===== config.mk =====
export PLATFORM = ihp-sg13g2
export DESIGN_NAME = err_sweep_ctrl
export DESIGN_NICKNAME = d
export VERILOG_FILES = /design/src/rtl/err_ctrl_pkg.sv /design/src/rtl/err_rate_stepper.sv /design/src/rtl/err_sweep_ctrl.sv
export SDC_FILE = /design/constraint.sdc
export NUM_CORES = 1
export LEC_CHECK = 0
export BUFFER_PORTS_ARGS = -buffer_cell sg13g2_buf_2
export CORE_MARGIN = 17
export CORE_UTILIZATION = 56
export CTS_CLUSTER_DIAMETER = 120
export CTS_CLUSTER_SIZE = 7
export DETAILED_ROUTE_END_ITERATION = 8
export GPL_ROUTABILITY_DRIVEN = 0
export PLACE_DENSITY = 0.82
export SLEW_MARGIN = 20
export SYNTH_ARGS = -nofsm -noshare
export SYNTH_HDL_FRONTEND = slang
export SYNTH_SLANG_ARGS = --single-unit

===== constraint.sdc =====
create_clock -name clk -period 2.1 [get_ports clk]
set_input_delay 0.315 -clock clk [delete_from_list [all_inputs] [get_ports clk]]
set_output_delay 0.315 -clock clk [all_outputs]
set_load 0.01 [all_outputs]

===== src/rtl/err_ctrl_pkg.sv =====
// Shared types and defaults for the error-injector sweep controller.
package err_ctrl_pkg;

    localparam int DEF_CNT_W    = 12;
    localparam int DEF_LEN_W    = 16;
    localparam int DEF_STEP_W   = 4;
    localparam int CLEAR_CYCLES = 2;

    typedef enum logic [2:0] {
        IDLE,
        CLEAR,
        RUN,
        NEXT,
        DONE
    } state_t;

endpackage


===== src/rtl/err_rate_stepper.sv =====
// Next injector error period: saturating base+incr, clamped to a minimum of 1.
module err_rate_stepper
    import err_ctrl_pkg::*;
#(
    parameter int CNT_W = DEF_CNT_W
) (
    input  logic [CNT_W-1:0] base,
    input  logic [CNT_W-1:0] incr,
    output logic [CNT_W-1:0] rate_next
);

    // A period of 0 would stall the injector counter, so 1 is the floor.
    function automatic logic [CNT_W-1:0] sat_clamp(input logic [CNT_W:0] sum);
        if (sum[CNT_W]) return '1;
        if (sum[CNT_W-1:0] == '0) return CNT_W'(1);
        return sum[CNT_W-1:0];
    endfunction

    assign rate_next = sat_clamp({1'b0, base} + {1'b0, incr});

endmodule


===== src/rtl/err_sweep_ctrl.sv =====
// Steps the bit-error injector through a sweep of error periods, one frame of
// valid words per step.
module err_sweep_ctrl
    import err_ctrl_pkg::*;
#(
    parameter int CNT_W  = DEF_CNT_W,
    parameter int LEN_W  = DEF_LEN_W,
    parameter int STEP_W = DEF_STEP_W
) (
    input  logic              clk,
    input  logic              reset_n,
    input  logic              i_start,
    input  logic              i_abort,
    input  logic [LEN_W-1:0]  i_frame_len,
    input  logic [STEP_W-1:0] i_n_steps,
    input  logic [CNT_W-1:0]  i_first_err,
    input  logic [CNT_W-1:0]  i_rate_base,
    input  logic [CNT_W-1:0]  i_rate_step,
    input  logic              i_vld,
    output logic              o_gen_reset_n,
    output logic              o_err_enable,
    output logic [CNT_W-1:0]  o_first_err,
    output logic [CNT_W-1:0]  o_err_rate,
    output logic [STEP_W-1:0] o_step_idx,
    output logic [LEN_W-1:0]  o_word_cnt,
    output logic              o_busy,
    output logic              o_done
);

    localparam int CLR_W = 2;

    state_t            state_q, state_nxt;
    logic [CLR_W-1:0]  clr_cnt_q, clr_cnt_nxt;
    logic [LEN_W-1:0]  frame_len_q;
    logic [STEP_W-1:0] n_steps_q;
    logic [CNT_W-1:0]  rate_step_q;

    logic              latch;
    logic [CNT_W-1:0]  first_err_nxt, rate_nxt;
    logic [STEP_W-1:0] step_idx_nxt;
    logic [LEN_W-1:0]  word_cnt_nxt;
    logic [CNT_W-1:0]  step_base, step_incr, rate_stepped;

    // Shared between the initial clamp on start (incr=0) and the per-step advance.
    err_rate_stepper #(.CNT_W(CNT_W)) u_stepper (
        .base      (step_base),
        .incr      (step_incr),
        .rate_next (rate_stepped)
    );

    always_comb begin
        state_nxt     = state_q;
        clr_cnt_nxt   = clr_cnt_q;
        latch         = 1'b0;
        first_err_nxt = o_first_err;
        rate_nxt      = o_err_rate;
        step_idx_nxt  = o_step_idx;
        word_cnt_nxt  = o_word_cnt;
        step_base     = o_err_rate;
        step_incr     = rate_step_q;

        case (state_q)
            IDLE: begin
                step_base = i_rate_base;
                step_incr = '0;
                if (i_start) begin
                    latch         = 1'b1;
                    first_err_nxt = i_first_err;
                    rate_nxt      = rate_stepped;
                    step_idx_nxt  = '0;
                    clr_cnt_nxt   = '0;
                    state_nxt     = (i_n_steps == '0) ? DONE : CLEAR;
                end
            end
            CLEAR: begin
                word_cnt_nxt = '0;
                if (clr_cnt_q == CLR_W'(CLEAR_CYCLES - 1)) begin
                    state_nxt = RUN;
                end else begin
                    clr_cnt_nxt = clr_cnt_q + CLR_W'(1);
                end
            end
            RUN: begin
                if (frame_len_q == '0) begin
                    state_nxt = NEXT;
                end else if (i_vld) begin
                    word_cnt_nxt = o_word_cnt + LEN_W'(1);
                    if (o_word_cnt == frame_len_q - LEN_W'(1)) state_nxt = NEXT;
                end
            end
            NEXT: begin
                rate_nxt = rate_stepped;
                // n_steps_q is non-zero here: a zero step count never leaves IDLE for CLEAR.
                if (o_step_idx == n_steps_q - STEP_W'(1)) begin
                    state_nxt = DONE;
                end else begin
                    step_idx_nxt = o_step_idx + STEP_W'(1);
                    clr_cnt_nxt  = '0;
                    state_nxt    = CLEAR;
                end
            end
            DONE: state_nxt = IDLE;
            default: state_nxt = IDLE;
        endcase

        // Abort freezes the counters and drops the sweep, even on the last word.
        if (i_abort && state_q != IDLE) begin
            state_nxt    = IDLE;
            rate_nxt     = o_err_rate;
            step_idx_nxt = o_step_idx;
            word_cnt_nxt = o_word_cnt;
        end
    end

    always_ff @(posedge clk or negedge reset_n) begin
        if (!reset_n) begin
            state_q       <= IDLE;
            clr_cnt_q     <= '0;
            o_gen_reset_n <= 1'b1;
            o_err_enable  <= 1'b0;
            o_first_err   <= '0;
            o_err_rate    <= '0;
            o_step_idx    <= '0;
            o_word_cnt    <= '0;
            o_busy        <= 1'b0;
            o_done        <= 1'b0;
        end else begin
            state_q       <= state_nxt;
            clr_cnt_q     <= clr_cnt_nxt;
            o_gen_reset_n <= (state_nxt != CLEAR);
            o_err_enable  <= (state_nxt == RUN);
            o_first_err   <= first_err_nxt;
            o_err_rate    <= rate_nxt;
            o_step_idx    <= step_idx_nxt;
            o_word_cnt    <= word_cnt_nxt;
            o_busy        <= (state_nxt == CLEAR) || (state_nxt == RUN) || (state_nxt == NEXT);
            o_done        <= (state_nxt == DONE);
        end
    end

    always_ff @(posedge clk) begin
        if (latch) begin
            frame_len_q <= i_frame_len;
            n_steps_q   <= i_n_steps;
            rate_step_q <= i_rate_step;
        end
    end

endmodule

=== After elaboration in Yosys (flattened, before gate mapping) ===
Index checks and enable logic that the tools add are counted.

* Register bits: 85
* Latch bits: 0
* Bits in writable memories: 0
* ROM bits: 0
* Output and inout port bits: 48
* Logic and storage cells: 84
* Memories kept: 0

* Add/sub/neg operators: 6
* Multiply operators: 0
* Div/mod/pow operators: 0
* Magnitude comparators: 0
* Eq/ne operators: 16
* Shift-type cells: 0
* Mux-type cells: 32
* Bitwise logic cells: 1
* Reductions and logical operators: 16

{| class="wikitable"
|+ Operators with widths
! cell !! number
|-
| 2-to-1 mux 12 bit || 7
|-
| 2-to-1 mux 16 bit || 2
|-
| one-hot mux 16 bit (2 select lines) || 1
|-
| 2-to-1 mux 3 bit || 8
|-
| one-hot mux 12 bit (2 select lines) || 1
|-
| adder 16 x 1 -> 16 bit (second input constant) || 1
|-
| equality test 16 bit || 1
|-
| logical NOT 16 bit || 1
|-
| subtractor 16 x 1 -> 16 bit (second input constant) || 1
|-
| adder 12 x 12 -> 13 bit || 1
|-
| equality test 3 x 2 -> 1 bit (second input constant) || 4
|-
| logical NOT 12 bit || 1
|-
| one-hot mux 3 bit (4 select lines) || 1
|-
| AND reduction 4 bit || 3
|-
| != test 2 bit (second input constant) || 5
|-
| 2-to-1 mux 4 bit || 2
|-
| one-hot mux 4 bit (2 select lines) || 1
|-
| equality test 3 x 1 -> 1 bit (second input constant) || 2
|-
| 2-to-1 mux 2 bit || 3
|-
| one-hot mux 2 bit (3 select lines) || 1
|-
| nonzero test 3 bit || 2
|-
| 2-to-1 mux 1 bit || 5
|-
| adder 4 x 1 -> 4 bit (second input constant) || 1
|-
| equality test 4 bit || 1
|-
| 13 further kinds || 15
|}

=== Depth between registers and ports, before layout ===
Gate-level depths: netlist (run 1).

* Depth after elaboration: 10
* Depth in mapped cells: 12
* Gate-level depth less buffers: 9

=== By module ===
From an unflattened synthesis (run 1), not the netlist that was laid out.

* Cell total of the unflattened synthesis: 575
* Area total of the unflattened synthesis: 9585.3 sq um

{| class="wikitable"
|+ Modules (own cells, without submodules)
! module !! instances !! cells an instance !! area an instance (sq um)
|-
| err_sweep_ctrl || 1 || 452 || 8293.5
|-
| err_rate_stepper || 1 || 123 || 1291.8
|}

=== Least setup slack after synthesis (run 1) ===
OpenSTA, ideal clock, no wires.

* Kind: flip-flop to flip-flop
* Start point: reg o_done (netlist name)
* End point: reg o_word_cnt[15]
* Data arrival time: 1.432 ns
* Data required time: 1.978 ns
* Setup slack: 0.545 ns
* Stages on the path, launching flop included: 13
* Path buffers: 3
* Period minus slack after synthesis: 1.555 ns
* Path through: dfrbpq_1 buf_16 nor2_2 nand2_2 buf_8 a21oi_2 o21ai_1 nor4_2 and3_1 buf_4 nand4_1 xor2_1 nor2_1

{| class="wikitable"
|+ RTL lines
! item !! line !! source
|-
| end signal: assignment || err_sweep_ctrl.sv:135 || <nowiki>o_word_cnt <= word_cnt_nxt;</nowiki>
|-
| end: declaration || err_sweep_ctrl.sv:25 || <nowiki>output logic [LEN_W-1:0] o_word_cnt,</nowiki>
|}

=== Worst setup path in the final report (run 1) ===
* Start point: reg o_err_rate[0]
* End point: reg o_err_rate[0]

* Word-level cells in the longest chain between the ends: 9

{| class="wikitable"
|+ Ends and longest elaborated chain
! item !! line !! source
|-
| start: declaration || err_sweep_ctrl.sv:23 || <nowiki>output logic [CNT_W-1:0] o_err_rate,</nowiki>
|-
| start signal: assignment || err_sweep_ctrl.sv:133 || <nowiki>o_err_rate <= rate_nxt;</nowiki>
|-
| 2-to-1 mux 12 bit (*) || err_sweep_ctrl.sv:62 || <nowiki>case (state_q)</nowiki>
|-
| adder 12 x 12 -> 13 bit (*) || err_rate_stepper.sv:19 || <nowiki>assign rate_next = sat_clamp({1'b0, base} + {1'b0, incr});</nowiki>
|-
| logical NOT 12 bit || err_rate_stepper.sv:15 || <nowiki>if (sum[CNT_W-1:0] == '0) return CNT_W'(1);</nowiki>
|-
| 2-to-1 mux 1 bit (2 in a row) || err_rate_stepper.sv:15 ||
|-
| 2-to-1 mux 12 bit || err_rate_stepper.sv:16 || <nowiki>return sum[CNT_W-1:0];</nowiki>
|-
| 2-to-1 mux 12 bit (*) || err_rate_stepper.sv:15 ||
|-
| 2-to-1 mux 12 bit || err_sweep_ctrl.sv:66 || <nowiki>if (i_start) begin</nowiki>
|-
| one-hot mux 12 bit (2 select lines) (*) || err_sweep_ctrl.sv:62 ||
|}

Every way passes the cells marked *; elsewhere a longest branch is shown, timed or not. The select of a mux whose other input is x is not followed.
A chain may end at the register's enable or synchronous reset.

==> key figures, run 1 <==
Cells and area
  • Diode count: 0
  • Area Growth Syn to Fin: 17.8%
  • Layout Nets: 745
  • Share of post-route cells with drive strength above 1: 20.0%
  • Layout fillers: around 750

Floorplan
  • # rows: 32
  • Die Y: around 160 um
  • Die Area: approximately 0.026 mm^2
  • Core area: 0.0152 mm^2
  • Tapcell Cnt: 0
  • DIE WIDTH: 160 um
  • I/O pin cnt: 109
  • Starting Density: 58.7%

Critical path
  • Crit Path Max Fanout: 7
  • Crit path largest cell delay: 0.27 ns
  • CP Class: reg -> reg
  • Critical path origin: o_err_rate[0]
  • Crit-path most repeated cell: o21ai_1
  • Worst Path Arrival: 2.14 ns
  • CP Buf/Inv Count: 1
  • Delay-heaviest family, CP: simple AND/OR/NAND/NOR gates
  • Crit-path cells: nand3_1 -> a221oi_1 -> o21ai_1 -> buf_1 -> xnor2_1 -> nor2_1 -> nor4_1 -> and4_1 -> nand4_1 -> o21ai_1
  • FF-to-FF Start: o_err_rate[0]
  • Worst EP required: approximately 2.3 ns
  • Crit. End Element: flop
  • Crit path launch type: flop
  • Crit-path slowest cell: a221oi_1

Clocking
  • Worst skew pair latency: around 0.33 ns
  • Clock Tree Buf Depth: 2
  • Post_cts resized: 0
  • CTS root buffer: buf_4
  • Inserted Clock Buffers: 17
  • CTS clk-pin slew, worst paths: 0.03 ns
  • Clock sinks: 84
  • H-tree lvl count: 4
  • TritonCTS clock tree: built
  • Hold Buf Count CTS: 0
  • Setup repair bufs after CTS: 0

Timing
  • RSZ-0062 raised after global routing: false
  • Worst slew pin tran: 0.286 ns
  • Setup tns final: 0 ns
  • Relative slew slack: 88.6%
  • Max-slew violation count: 0
  • Max-fanout violation count: 1
  • Setup violators final: 0
  • Layout Skew: just over 0.005 ns
  • Final hold slack: 0.151 ns
  • Post-layout min period: 1.94 ns
  • FMAX: 514 MHz
  • Final hold violation count: 0
  • Fin crit share: 92.6%
  • Worst setup margin: 0.156 ns

Synthesis
  • Yosys Warn Count: 1
  • Post-Syn Area: 0.00889 mm^2
  • Top_reg_cell synth: dfrbpq_1
  • Cells after synthesis: 520
  • Syn avg cell area: 17.1 um^2
  • Netlist cell types: 37
  • Seq/Total Area, Yosys: a little under half
  • Top-area cell type share of the netlist area: 46.3%
  • Post-synth top area cell: dfrbpq_1
  • Synth area leaders: dfrbpq_1 (46%), mux2_1 (9.4%), xnor2_1 (4.2%), nor2_1 (4.0%), xor2_1 (3.9%)
  • Seq cells post-synth: 84

Drt
  • DRC errors left: 0
  • Routed len/inst: 24.9 um
  • Via count: 4182
  • Initial DRC count: 290
  • Post-Route WL: 17200 um
  • Antenna Nets Post-Route: 0
  • Drt via density: 6.03
  • Initial DRT Pass Iterations: 4

Pwr
  • Psw: 2110 uW
  • Switching part of the total: 31.0%
  • Power Internal: 4710 uW
  • Reg power frac: around 49%
  • Logic pwr share: 35.8%
  • Clk pwr share: about 15%
  • Leakage: 0.351 uW
  • Pwr Density: 652 mW/mm^2
  • Peak VDD IR: 15.5 mV

Hold path
  • Hold Crit Start: i_rate_step[2]
  • HP Class: in -> reg

GRT
  • Initial antenna violation count: 0
  • Global-route wire length before repair: 27500 um
  • Vias in the first global route: roughly 4.3k
  • Global route overflow: 0
  • Largest net degree at the start of global routing: 17
  • Total GRT Usage: 9.20%

Placed design
  • Post-DP HPWL: between 10000 and 15000 um
  • IO buf count: about 110
  • Pre-CTS setup slack: 0.279 ns

Run
  • Max-Cap Viols: 0

Outcome
  • Outcome: complete, but fails checks
  • Failing checks: fanout limit
==> flip-flops by register name, summed over array words and instances (netlist names), 2 cells and up <==
signal,flops
o_err_rate,12
o_word_cnt,16
n_steps_q,4
o_first_err,12
o_step_idx,4
clr_cnt_q,2
state_q,2
frame_len_q,16
rate_step_q,12
==> layout make-up <==
type | instances | area (um^2) | share of cell area (%)
multi-input combinational | 379 | 4260 | 40.7
clock inverter | 12 | 65.3 | 0.624
clock buffer | 17 | 392 | 3.74
inverter | 25 | 138 | 1.32
timing repair buffer | 145 | 1270 | 12.1
sequential | 84 | 4120 | 39.3
tie | 32 | 232 | 2.22
==> worst register-to-register path, stage by stage (launching register included) <==
cell,delay (ns)
dfrbpq_1,0.26
nand3_1,0.17
a221oi_1,0.27
o21ai_1,0.22
buf_1,0.12
xnor2_1,0.09
nor2_1,0.07
nor4_1,0.19
and4_1,0.20
nand4_1,0.12
o21ai_1,0.11
==> through the flow <==
stage                     total power (uW)  instances  area [um^2]  utilization, %
after floorplan                       5130        551         9120               -
after global routing                  7240        694        10500            69.1
after global placement                5640        661         9990            65.9
after detailed placement              5740        661         9990            65.9
final                                 6830        694        10500            69.1
after CTS                             6790        690        10400            68.9
==> cell usage after synthesis (2+ instances only) <==
library cell and n:
dfrbpq_1 84, nor2_1 49, mux2_1 46, o21ai_1 33, nand2_1 32, a21oi_1 27
xnor2_1 26, inv_1 24, xor2_1 24, nand3_1 19, nor3_1 16, a22oi_1 13
buf_1 12, and2_1 11, buf_2 11, nand4_1 10, a21o_1 8, nand2b_1 8
nor4_1 8, a221oi_1 7, or2_1 7, and3_1 6, nand3b_1 6, nor2b_1 5
buf_8 4, nor4_2 4, or4_1 4, and4_1 3, buf_4 3, a21oi_2 2
nor2_2 2
==> cell families (layout without fill, tap and decap cells) <==
group / count (synthesis) / in the layout / share of synthesized area [%]
AOI/OAI and AO/OA: 90 / 90 / 10.3
DFF: 84 / 84 / 46.3
and+or+nand+nor: 193 / 193 / 20.1
buffers and inverters: 56 / 199 / 5.71
xor gates and xnor gates: 50 / 50 / 8.16
other: 1 / 32 / 0.0816
muxes: 46 / 46 / 9.38
==> layout by cell type, fill, tap and decap left out <==
master / instances
mux2_1: 46
or3_1: 1
nand2b_1: 8
nor3_1: 16
buf_8: 17
and4_1: 3
nor2b_1: 5
nor2_1: 49
buf_4: 1
nor4_2: 4
a21o_1: 8
and3_1: 6
nand2_1: 32
or4_1: 4
nand4_1: 10
xnor2_1: 26
nand3b_1: 6
a21oi_1: 27
a221oi_1: 7
buf_1: 34
tiehi: 32
a22oi_1: 13
nor4_1: 8
o21ai_1: 33
nand2_2: 1
buf_2: 110
nor2_2: 2
or2_1: 7
inv_1: 36
a21oi_2: 2
and2_1: 11
nor3_2: 1
nand3_1: 19
dfrbpq_1: 84
inv_2: 1
xor2_1: 24
==> worst paths after layout <==
path	end	slack, ns	cells past startpoint
min in group asynchronous	o_err_rate[4]	0.21	1
min reg2reg	clr_cnt_q[1]	0.31	1
max reg2reg	o_err_rate[0]	0.16	10
max in group asynchronous	o_word_cnt[4]	1.35	3
min	rate_step_q[2]	0.15	3
max	o_err_rate[0]	0.16	10
==> power by group through the flow <==
stage	Sequential [uW]	Clock (uW)	Combinational, uW
2_1_floorplan	3270	0	1850
3_5_place_dp	3380	0	2360
4_1_cts	3370	1040	2390
3_3_place_gp	3350	0	2290
6_report	3360	1020	2450
5_1_grt	3430	1120	2690
==> routing by layer <==
| metal | track usage (%) | wire [um] |
|---|---|---|
| Metal4 | 0 | 359 |
| Metal3 | 14.5 | 7860 |
| Metal5 | 0 | 0 |
| Metal2 | 23.4 | 9020 |
Note: power is estimated with default switching activity, not from simulation.
==> inputs of run 2 (changes only) <==
- CORE_MARGIN: 17 -> 30
- CTS_CLUSTER_DIAMETER: 120 -> 30
- PLACE_DENSITY: 0.82 -> 0.84
==> run 2 against run 1 <==
Effect of this change: the run still ends with fanout limit unresolved; maximum frequency grew 4.6%; final area down 0.35%; utilization fell by 2.6 points; critical path depth fell by 1; die area is 35% higher; register-to-register slack better by 0.09 ns; count of clock-buffer cells in the layout stayed put; global-route usage fell by 1.9 points; non-clock buffer count fell by 6; sequential share of layout area is 0.14 points higher; worst hold slack barely moved; clock power about the same; highest routed layer unchanged.
==> key figures, run 2 (same netlist as run 1, synthesis figures left out) <==
Pwr
  • Peak VDD IR: 8.27 mV
  • Pwr Density: 649 mW/mm^2
  • Leakage: 0.390 uW

Drt
  • Initial DRC count: 284
  • Antenna Nets Post-Route: 0
  • Drt via density: 6.07
  • Routed Metal3 length: 8540 um
  • Post-Route WL: 18800 um
  • Via count: 4179
  • Metal4 Wirelength: ~770 um
  • DRC errors left: 0
  • Initial DRT Pass Iterations: 4
  • Metal2 wire length: 9460 um
  • Routed len/inst: 27.3 um

Floorplan
  • DIE WIDTH: 186 um
  • Die Area: 0.0346 mm^2
  • Tapcell Cnt: 0
  • I/O pin cnt: roughly 110
  • Core area: 0.0157 mm^2
  • Starting Density: 56.7%
  • Die Y: about 190 um
  • # rows: 33

Outcome
  • Outcome: complete, but fails checks
  • Failing checks: fanout limit

Clocking
  • Post_cts resized: 0
  • Clock sinks: 84
  • Inserted Clock Buffers: 17
  • Hold Buf Count CTS: 0
  • Setup repair bufs after CTS: 0
  • Worst skew pair latency: 0.33 ns
  • H-tree lvl count: 4
  • TritonCTS clock tree: built
  • CTS root buffer: buf_4
  • Clock Tree Buf Depth: 2
  • CTS clk-pin slew, worst paths: 0.03 ns

Critical path
  • Worst Path Arrival: 2.06 ns
  • Crit path largest cell delay: 0.30 ns
  • Slack of the worst reg-to-reg path: 0.24 ns
  • Crit-path slowest cell: a221oi_1
  • Cells on worst reg2reg path: 9
  • Crit-path cells: nand3_1 -> a221oi_1 -> o21ai_1 -> a21oi_1 -> mux2_1 -> nand2_1 -> and4_1 -> nand4_1 -> o21ai_1
  • CP Class: reg -> reg
  • Worst R2R End: o_err_rate[0]
  • FF-to-FF Start: o_err_rate[0]
  • Delay-heaviest family, CP: compound AO/OA/AOI/OAI gates
  • Crit. End Element: flop
  • CP Buf/Inv Count: 0
  • Crit-path most repeated cell: o21ai_1
  • Crit Path Max Fanout: 7
  • Worst EP required: 2.30 ns
  • Crit path launch type: flop

Placed design
  • Post-DP HPWL: about 15000 um
  • IO buf count: approximately 110

Timing
  • Setup violators final: 0
  • Fin crit share: 88.5%
  • FMAX: roughly 540 MHz
  • Post-layout min period: 1.86 ns
  • Max-fanout violation count: 1
  • RSZ-0062 raised after global routing: false
  • Final hold violation count: 0
  • Relative slew slack: slightly below 90%
  • Layout Skew: 0.00477 ns
  • Worst slew pin tran: 0.320 ns
  • Max-slew violation count: 0
  • Setup tns final: 0 ns

Cells and area
  • Share of post-route cells with drive strength above 1: 20.3%
  • Area Growth Syn to Fin: 17.4%
  • Layout Nets: 739
  • Top Registers: frame_len_q x16, o_word_cnt x16
  • Diode count: 0
  • Most common cell after layout, fill and taps aside: buf_2
  • Layout fillers: 775
  • Most frequent cells in the layout: buf_2 (110), dfrbpq_1 (84), nor2_1 (49)
  • Util after Layout: 66.5%

GRT
  • Largest net degree at the start of global routing: 17
  • Initial antenna violation count: 0
  • Total GRT Usage: 7.31%
  • Global route overflow: 0
  • Global-route wire length before repair: 28500 um
  • Vias in the first global route: 4239

Hold path
  • Hold Crit Endpoint: rate_step_q[10]
  • Worst Hold Depth: 3
  • Hold Crit Start: i_rate_step[10]
  • HP Class: in -> reg

Run
  • Max-Cap Viols: 0
-- run 2: changes by cell type in the layout (fill, tap and decap cells not counted), sizes merged --
| cell | previous run | this run |
|---|---|---|
| buf | 162 | 156 |
-- run 2: per-stage QoR --
stage	hold WS, ns	area (um^2)	power [uW]	cells	worst slack, ns
2_1_floorplan	0.273	9120	5130	551	0.545
3_3_place_gp	0.288	9980	5650	659	0.418
3_5_place_dp	0.304	9980	5760	659	0.322
4_1_cts	0.135	10400	6800	688	0.287
5_1_grt	0.115	10400	7160	688	0.145
6_report	0.151	10400	6780	688	0.242
-- run 2: area by class of cell --
class	count	area [um^2]	area share, %
Clock buffer	17	392	3.75
Sequential cell	84	4120	39.4
Clock inverter	12	65.3	0.626
Tie cell	32	232	2.22
Timing Repair Buffer	139	1230	11.8
Multi-Input combinational cell	379	4260	40.8
Inverter	25	138	1.32
-- run 2: worst max-delay path by stage --
stage / to / startpoint / cells after the start
6_report: o_err_rate[0] / o_err_rate[0] / 9
5_1_grt: o_err_rate[0] / o_err_rate[0] / 10
4_1_cts: o_err_rate[0] / o_err_rate[0] / 9
3_5_place_dp: o_err_rate[0] / o_err_rate[0] / 9
3_3_place_gp: o_err_rate[0] / o_err_rate[0] / 9
2_1_floorplan: o_word_cnt[15] / o_done / 12
-- run 2: worst register-to-register path, stage delays in order (launching register included) --
cell and delay (ns):
dfrbpq_1 0.25, nand3_1 0.13, a221oi_1 0.30, o21ai_1 0.25
a21oi_1 0.16, mux2_1 0.19, nand2_1 0.06, and4_1 0.16
nand4_1 0.12, o21ai_1 0.10
-- run 2: routing by layer --
layer   GRT usage [%]  vias to the layer above  share of wire (%)
Metal2           17.9                     1879                 50
Metal3           11.9                      130                 46
Metal5              0                        -                  0
Metal1              -                     2170                  -
Metal4         0.0388                        0                4.1
-- run 2: power breakdown --
group / switching, uW / total (uW) / internal [uW]
Combinational: 1260 / 2420 / 1150
Sequential: 397 / 3350 / 2950
Clock: 419 / 1010 / 591
Total: 2080 / 6780 / 4700
==> inputs of run 3 (changes only) <==
- PLACE_DENSITY: 0.84 -> unset
- PLACE_DENSITY_LB_ADDON: unset -> 0.15
==> run 3 against run 2 <==
Effect of this change: the run still ends with fanout limit unresolved; maximum frequency shrank 0.54%; critical endpoint is now o_err_rate[6]; combinational power about the same; critical path depth did not move; clock skew rose by 0.00093 ns.
==> key figures, run 3 (same netlist as run 1, synthesis figures left out) <==
Critical path
  • Crit. End Element: flop
  • CP Class: reg -> reg
  • Worst Path Arrival: 2.07 ns
  • Crit Path Max Fanout: 7
  • Crit path launch type: flop
  • Worst EP required: 2.30 ns

Floorplan
  • Core area: 0.0157 mm^2
  • I/O pin cnt: around 110
  • # rows: 33
  • Die Y: 186 um
  • DIE WIDTH: roughly 190 um
  • Die Area: 0.0346 mm^2
  • Starting Density: 56.7%
  • Tapcell Cnt: 0

Cells and area
  • Layout Nets: 741
  • Diode count: 0
  • Area Growth Syn to Fin: 17.3%
  • Share of post-route cells with drive strength above 1: 20.1%
  • Final Cell Area: 0.0104 mm^2
  • Fin cells: between 600 and 700
  • Most frequent cells in the layout: buf_2 (111), dfrbpq_1 (84), nor2_1 (49)
  • Top Registers: frame_len_q x16, o_word_cnt x16
  • Most common cell after layout, fill and taps aside: buf_2

Clocking
  • Clock Tree Buf Depth: 2
  • Clock sinks: 84
  • Inserted Clock Buffers: 17
  • TritonCTS clock tree: built
  • CTS root buffer: buf_4
  • CTS clk-pin slew, worst paths: 0.04 ns
  • Worst skew pair latency: approximately 0.33 ns
  • Post_cts resized: 0
  • H-tree lvl count: 4

GRT
  • Global-route wire length before repair: about 28000 um
  • Vias in the first global route: ~4.3k
  • Largest net degree at the start of global routing: 17
  • Global route overflow: 0
  • Total GRT Usage: 7.23%
  • Initial antenna violation count: 0

Drt
  • Post-Route WL: 18500 um
  • Initial DRT Pass Iterations: 4
  • Routed len/inst: approximately 27 um
  • Drt via density: 5.91
  • Antenna Nets Post-Route: 0
  • Initial DRC count: 251
  • Via count: 4077
  • DRC errors left: 0

Pwr
  • Pwr Density: 649 mW/mm^2
  • Leakage: slightly below 0.4 uW
  • Peak VDD IR: 9.54 mV

Timing
  • Relative slew slack: just under 90%
  • Max-slew violation count: 0
  • Final hold violation count: 0
  • Setup violators final: 0
  • FMAX: 535 MHz
  • Post-layout min period: 1.87 ns
  • Final hold slack: 0.145 ns
  • RSZ-0062 raised after global routing: false
  • Setup tns final: 0 ns
  • Worst slew pin tran: approximately 0.31 ns
  • Fin crit share: 89.0%
  • Max-fanout violation count: 1
  • Layout Skew: 0.00570 ns

Hold path
  • HP Class: in -> reg

Run
  • Max-Cap Viols: 0

Placed design
  • Post-DP HPWL: 15000 um
  • Dpl cell area: 0.00996 mm^2
  • DP Cell Count: 659
  • IO buf count: 108

Outcome
  • Failing checks: fanout limit
  • Outcome: complete, but fails checks
run 3: cell types whose count changed in the layout (fill, tap and decap cells not counted):
cell,change
buf_2,+1
buf_8,-1
buf_1,+3
buf_4,-1
run 3: where the power goes:
group	total, uW	internal [uW]	switching [uW]
registers	3360	2950	402
clock network	1010	591	424
logic	2390	1150	1240
total	6760	4700	2070
run 3: final timing paths:
path,start,to,slack [ns],cells after the start
hold reg to reg,clr_cnt_q[1],clr_cnt_q[1],0.30,1
setup reg to reg,o_err_rate[0],o_err_rate[6],0.23,9
min in group asynchronous,reset_n,o_first_err[10],0.22,1
setup / recovery,o_err_rate[0],o_err_rate[6],0.23,9
max in group asynchronous,reset_n,o_done,1.32,3
hold / removal,i_frame_len[6],frame_len_q[6],0.15,3
run 3: area by class of cell:
| type | count | area [um^2] |
|---|---|---|
| fill | 784 | 5260 |
| inverter | 25 | 138 |
| sequential | 84 | 4120 |
| multi-input combinational | 379 | 4260 |
| timing repair buffer | 141 | 1220 |
| tie | 32 | 232 |
| clock inverter | 12 | 65.3 |
| clock buffer | 17 | 392 |
run 3: stage by stage:
step | utilization (%) | power, uW | setup slack (ns)
final | 66.5 | 6760 | 0.231
after global placement | 63.5 | 5660 | 0.323
after floorplan | - | 5130 | 0.545
after global routing | 66.5 | 7180 | 0.0286
after CTS | 66.4 | 6770 | 0.186
after detailed placement | 63.5 | 5740 | 0.186
run 3: worst max-delay path, cell delays in order, from the launching register on:
cell and delay [ns]:
dfrbpq_1 0.24, a21oi_1 0.12, a221oi_1 0.15, o21ai_1 0.24, nor2_1 0.11, o21ai_1 0.19, a21oi_1 0.08, nor3_1 0.27
buf_1 0.24, a22oi_1 0.11
run 3: layer usage:
metal | wire length, um | GRT usage [%]
Metal5 | 0 | 0
Metal2 | 9330 | 17.4
Metal4 | 622 | 0.0776
Metal3 | 8560 | 12.0
run 3: timing repair:
item,in CTS,in global routing
setup buffers,0,2
hold buffers,0,0
hold endpoints to repair,0,0
endpoints found under the setup margin,0,7
